### config.mk
export PLATFORM = ihp-sg13g2
export DESIGN_NAME = guess_evaluator
export DESIGN_NICKNAME = d
export VERILOG_FILES = /design/src/rtl/number_guess_pkg.sv /design/src/rtl/bcd_compare3.sv /design/src/rtl/guess_evaluator.sv
export SDC_FILE = /design/constraint.sdc
export NUM_CORES = 1
export LEC_CHECK = 0
export ABC_CLOCK_PERIOD_IN_PS = 3250
export BUFFER_PORTS_ARGS = -buffer_cell sg13g2_buf_4
export CORE_ASPECT_RATIO = 1.2
export CORE_MARGIN = 22
export CORE_UTILIZATION = 45
export CTS_CLUSTER_DIAMETER = 40
export CTS_CLUSTER_SIZE = 4
export DETAILED_ROUTE_END_ITERATION = 12
export GPL_TIMING_DRIVEN = 0
export PLACE_DENSITY = 0.67
export SLEW_MARGIN = 40
export SYNTH_ARGS = -nofsm -noshare
export SYNTH_HDL_FRONTEND = slang
export SYNTH_SLANG_ARGS = --single-unit
### constraint.sdc
create_clock -name Clk -period 3.25 [get_ports Clk]
set_clock_uncertainty 0.15 [all_clocks]
set_input_delay 0.325 -clock Clk [delete_from_list [all_inputs] [get_ports Clk]]
set_output_delay 0.325 -clock Clk [all_outputs]
set_load 0.05 [all_outputs]
### src/rtl/number_guess_pkg.sv
// Shared types for the number-guess player side: hint encoding, FSM states, defaults.
package number_guess_pkg;

    typedef enum logic [1:0] {
        HINT_NONE    = 2'b00,
        HINT_LOW     = 2'b01,
        HINT_HIGH    = 2'b10,
        HINT_CORRECT = 2'b11
    } hint_t;

    typedef enum logic [2:0] {
        ST_ENTRY,
        ST_CHECK,
        ST_SHOW,
        ST_NEXT,
        ST_DONE
    } ge_state_t;

    localparam int NUM_ROUNDS_DEFAULT = 3;

    // A digit count of 0 makes no sense for entry, so it behaves as 1.
    function automatic logic [1:0] eff_digits(input logic [1:0] m);
        return (m == 2'd0) ? 2'd1 : m;
    endfunction

endpackage

### src/rtl/bcd_compare3.sv
// Three-digit BCD magnitude compare of a guess against a target, hundreds digit first.
module bcd_compare3
    import number_guess_pkg::*;
(
    input  logic [3:0] g3_i,
    input  logic [3:0] g2_i,
    input  logic [3:0] g1_i,
    input  logic [3:0] t3_i,
    input  logic [3:0] t2_i,
    input  logic [3:0] t1_i,
    output hint_t      hint_o
);
    logic [11:0] g_w;
    logic [11:0] t_w;

    // Concatenated nibbles order exactly like a hundreds-first digit compare.
    assign g_w = {g3_i, g2_i, g1_i};
    assign t_w = {t3_i, t2_i, t1_i};

    always_comb begin
        hint_o = HINT_CORRECT;
        if (g_w < t_w)      hint_o = HINT_LOW;
        else if (g_w > t_w) hint_o = HINT_HIGH;
    end

endmodule

### src/rtl/guess_evaluator.sv
// Player-side guess FSM: assembles keypad digits, grades submits against the round's
// target, counts attempts, advances rounds and keeps score until game over.
module guess_evaluator
    import number_guess_pkg::*;
#(
    parameter int NUM_ROUNDS   = NUM_ROUNDS_DEFAULT,
    parameter int MAX_ATTEMPTS = 7,
    parameter int HOLD_CYCLES  = 50
) (
    input  logic       Clk,
    input  logic       Reset,
    input  logic [1:0] Max_digit,
    input  logic       digit_valid,
    input  logic [3:0] digit_in,
    input  logic       submit,
    input  logic       new_game,
    input  logic [3:0] target_digit_1,
    input  logic [3:0] target_digit_2,
    input  logic [3:0] target_digit_3,
    output logic [2:0] round,
    output logic [3:0] guess_digit_1,
    output logic [3:0] guess_digit_2,
    output logic [3:0] guess_digit_3,
    output logic [1:0] hint,
    output logic [2:0] attempts,
    output logic [1:0] score,
    output logic       game_over
);
    localparam int              HW        = $clog2(HOLD_CYCLES + 1);
    localparam logic [2:0]      ATT_MAX   = 3'(MAX_ATTEMPTS);
    localparam logic [2:0]      RND_LAST  = 3'(NUM_ROUNDS);
    localparam logic [HW-1:0]   HOLD_LAST = HW'(HOLD_CYCLES - 1);

    ge_state_t     state_q;
    logic [2:0]    round_q;
    logic [3:0]    g1_q, g2_q, g3_q;
    logic [1:0]    cnt_q;
    logic [1:0]    maxd_q;
    hint_t         hint_q;
    logic [2:0]    att_q;
    logic [1:0]    score_q;
    logic          over_q;
    logic [HW-1:0] hold_q;
    hint_t         cmp_hint;

    bcd_compare3 u_cmp (
        .g3_i   (g3_q),
        .g2_i   (g2_q),
        .g1_i   (g1_q),
        .t3_i   (target_digit_3),
        .t2_i   (target_digit_2),
        .t1_i   (target_digit_1),
        .hint_o (cmp_hint)
    );

    always_ff @(posedge Clk) begin
        if (Reset) begin
            state_q <= ST_ENTRY;
            round_q <= 3'd1;
            {g3_q, g2_q, g1_q} <= '0;
            cnt_q   <= '0;
            maxd_q  <= eff_digits(Max_digit);
            hint_q  <= HINT_NONE;
            att_q   <= '0;
            score_q <= '0;
            over_q  <= 1'b0;
            hold_q  <= '0;
        end else begin
            case (state_q)
                ST_ENTRY: begin
                    // A digit strobe always wins over a simultaneous submit.
                    if (digit_valid) begin
                        if (digit_in <= 4'd9 && cnt_q < maxd_q) begin
                            {g3_q, g2_q, g1_q} <= {g2_q, g1_q, digit_in};
                            cnt_q <= cnt_q + 2'd1;
                        end
                    end else if (submit && cnt_q != 2'd0) begin
                        state_q <= ST_CHECK;
                    end
                end
                ST_CHECK: begin
                    hint_q  <= cmp_hint;
                    if (att_q != ATT_MAX) att_q <= att_q + 3'd1;
                    hold_q  <= '0;
                    state_q <= ST_SHOW;
                end
                ST_SHOW: begin
                    if (hint_q != HINT_CORRECT && att_q != ATT_MAX) begin
                        {g3_q, g2_q, g1_q} <= '0;
                        cnt_q   <= '0;
                        state_q <= ST_ENTRY;
                    end else if (hold_q == HOLD_LAST) begin
                        if (hint_q == HINT_CORRECT && score_q != 2'd3) score_q <= score_q + 2'd1;
                        state_q <= ST_NEXT;
                    end else begin
                        hold_q <= hold_q + 1'b1;
                    end
                end
                ST_NEXT: begin
                    if (round_q == RND_LAST) begin
                        over_q  <= 1'b1;
                        state_q <= ST_DONE;
                    end else begin
                        round_q <= round_q + 3'd1;
                        maxd_q  <= eff_digits(Max_digit);
                        {g3_q, g2_q, g1_q} <= '0;
                        cnt_q   <= '0;
                        att_q   <= '0;
                        hint_q  <= HINT_NONE;
                        state_q <= ST_ENTRY;
                    end
                end
                ST_DONE: begin
                    if (new_game) begin
                        round_q <= 3'd1;
                        score_q <= '0;
                        att_q   <= '0;
                        hint_q  <= HINT_NONE;
                        {g3_q, g2_q, g1_q} <= '0;
                        cnt_q   <= '0;
                        maxd_q  <= eff_digits(Max_digit);
                        over_q  <= 1'b0;
                        state_q <= ST_ENTRY;
                    end
                end
                default: state_q <= ST_ENTRY;
            endcase
        end
    end

    assign round         = round_q;
    assign guess_digit_1 = g1_q;
    assign guess_digit_2 = g2_q;
    assign guess_digit_3 = g3_q;
    assign hint          = hint_q;
    assign attempts      = att_q;
    assign score         = score_q;
    assign game_over     = over_q;

endmodule

==> reports/qor.csv <==
metric,value,unit
final_common_cell,buf_4,
dp_hpwl,5940,um
slew_viol_final,0,
register_area,0.00176,mm^2
port_buffers,44,
fin_ws,1480,ps
vdd_drop_max,1.45,mV
h-tree-depth,3,
hold_viol_final,0,
postCtsSetupBuffers,0,
start_util,46.7,%
grt_pass1_wl,11600,um
place_congestion,0.513,
avgViaCountPerCell,5.39,
mostFrequentLayoutCells,"53 x buf_4, 36 x dfrbpq_1, 36 x tiehi",
max_freq,565,MHz
yosysSeqAreaShare,45.5,%
die_h,146,um
drcViolationCount,0,
dr.pass1.iters,4,
dr_total_vias,1823,
cts-root-buf,buf_4,
multi_input_area,0.00197,mm^2
max-cap-violations,0,
wire_per_inst,21.7,um
chipWidth,129,um
synth_comb_area_leader,simple AND/OR/NAND/NOR gates,
taps,0,
drtIter0Drc,59,
cts_hold_buf,0,
finalCritPeriodShare,54.5,%
powerDensity,186,mW/mm^2
fanout_violations,0,
ctsLongestPathBuffers,2,
ios,46,
syn_avg_cell_area,16.1,um^2
fin_setup_tns,0,ps
critPathRequiredTime,3210,ps
pre_cts_slack,1480,ps
clk_latency,220,ps
synth-simple-area-share,30.2,%
status,finished clean,
setup.worst_path.class,flop to flop,
path_clk_slew,40,ps
critPathMaxFanout,8,
p_total,922,uW
core_area,0.00830,mm^2
synth_compound_area_share,13.5,%
syn-instance-count,241,
areaGrowthSynthToFinish,27.9,%
clock-sinks,36,
post_synth_instance_area,0.00388,mm^2
cts_tree,built,
slew_headroom,88.9,%
yosysUniqueCellTypes,35,
antenna_cells,0,
period_needed,1770,ps
finalSetupViolCount,0,
dieArea,0.0188,mm^2
startpoint_type,flop,
grt_overflow_total,0,
crit_path_end_kind,flop,
grt_pass1_vias,1876,
routed_wl,7330,um
finalNetCount,359,
worst_ep_arrival_time,1730,ps
antenna_left,0,
numCtsBuffers,9,
fp-row-count,26,
worst_pin_slew,278,ps
nFillCells,453,
synthXorXnorAreaFrac,5.61,%
grt_max_degree,9,
grt_usage,5.67,%
synthMuxAreaShare,1.45,%
antenna_found_initial,0,
synth-seq-cells,36,
p_leak,237,nW
drive_gt1_share,20.4,%
yosysWarnings,1,
rsz0062_at_grt,false,
hp-class,input port to flop,
post_cts_resized,0,
[final cells by class]
class / instances / area share [%]
Multi-Input combinational cell: 190 / 39.7
Sequential cell: 36 / 35.6
Timing Repair Buffer: 49 / 13.6
Tie cell: 36 / 5.27
Clock buffer: 9 / 2.63
Buffer: 6 / 1.90
Inverter: 8 / 0.878
Clock inverter: 4 / 0.439
[Yosys cell counts, drive strengths merged]
library cell	count	area, um^2
dfrbpq	36	1760
nand2b	26	241
a21oi	21	201
nor2	21	156
a21o	15	191
and2	15	136
nor2b	14	134
nand2	11	79.8
o21ai	9	81.6
inv	8	43.5
nand3	8	72.6
nor3	8	87.1
xnor2	8	116
xor2	7	102
buf	6	94.3
nor4	5	87.1
nand4	4	43.5
mux2	3	56.2
nand3b	3	38.1
or2	3	27.2
a221oi	2	29.0
a22oi	2	21.7
and3	2	25.4
or4	2	29.0
and4	1	14.5
tiehi	1	7.26
[per-stage QoR]
stage	std cells	utilization (%)	instance area, um^2	hold slack [ps]
floorplan	276	-	4130	149
global placement	320	57.5	4770	141
detailed placement	325	57.9	4810	145
CTS	338	59.7	4960	141
global route	338	59.7	4960	126
finish	338	59.7	4960	150
[sequential cells by signal (all words and copies together), names as in the netlist, 3 cells and up]
| signal | flops |
|---|---|
| guess_digit_2 | 4 |
| attempts | 3 |
| state_q | 3 |
| hold_q | 6 |
| guess_digit_1 | 4 |
| round | 3 |
| guess_digit_3 | 4 |
[cells by family (layout without fill, tap and decap cells)]
| group | Yosys count | in the layout |
|---|---|---|
| buffers and inverters | 14 | 76 |
| multiplexers | 3 | 3 |
| XOR/XNOR | 15 | 15 |
| other | 1 | 36 |
| AO/OA/AOI/OAI | 49 | 49 |
| flip-flops | 36 | 36 |
| AND/OR/NAND/NOR | 123 | 123 |
[critical path, stage by stage, from the launching register on]
cell and delay (ps):
dfrbpq_1 200, buf_8 80, buf_1 180, nor2b_1 140, or2_1 150, nor4_2 230
buf_8 150, buf_1 180, and2_1 130, a21o_1 70
[power by group]
part           switching [mW]  total, mW  internal [mW]
clock network           0.106      0.211          0.105
registers             0.00903      0.619          0.610
logic                  0.0458     0.0922         0.0463
[per-layer routing]
layer	routed length [um]	part of all wire, %	vias to the layer above	track usage [%]
Metal1	-	-	1014	-
Metal4	82	1.1	0	0
Metal3	2910	40	20	8.03
Metal5	0	0	-	0
Metal2	4340	59	789	15.4
[path summary, 6_finish.rpt]
check | startpoint | endpoint | slack [ps] | cells after the start
worst max register to register | state_q[2] | guess_digit_2[0] | 1480 | 9
worst min-delay path | Max_digit[1] | maxd_q[1] | 150 | 2
worst min register to register | attempts[2] | attempts[2] | 150 | 2
worst max-delay path | state_q[2] | guess_digit_2[0] | 1480 | 9
Power figures use the tool's default switching activity.
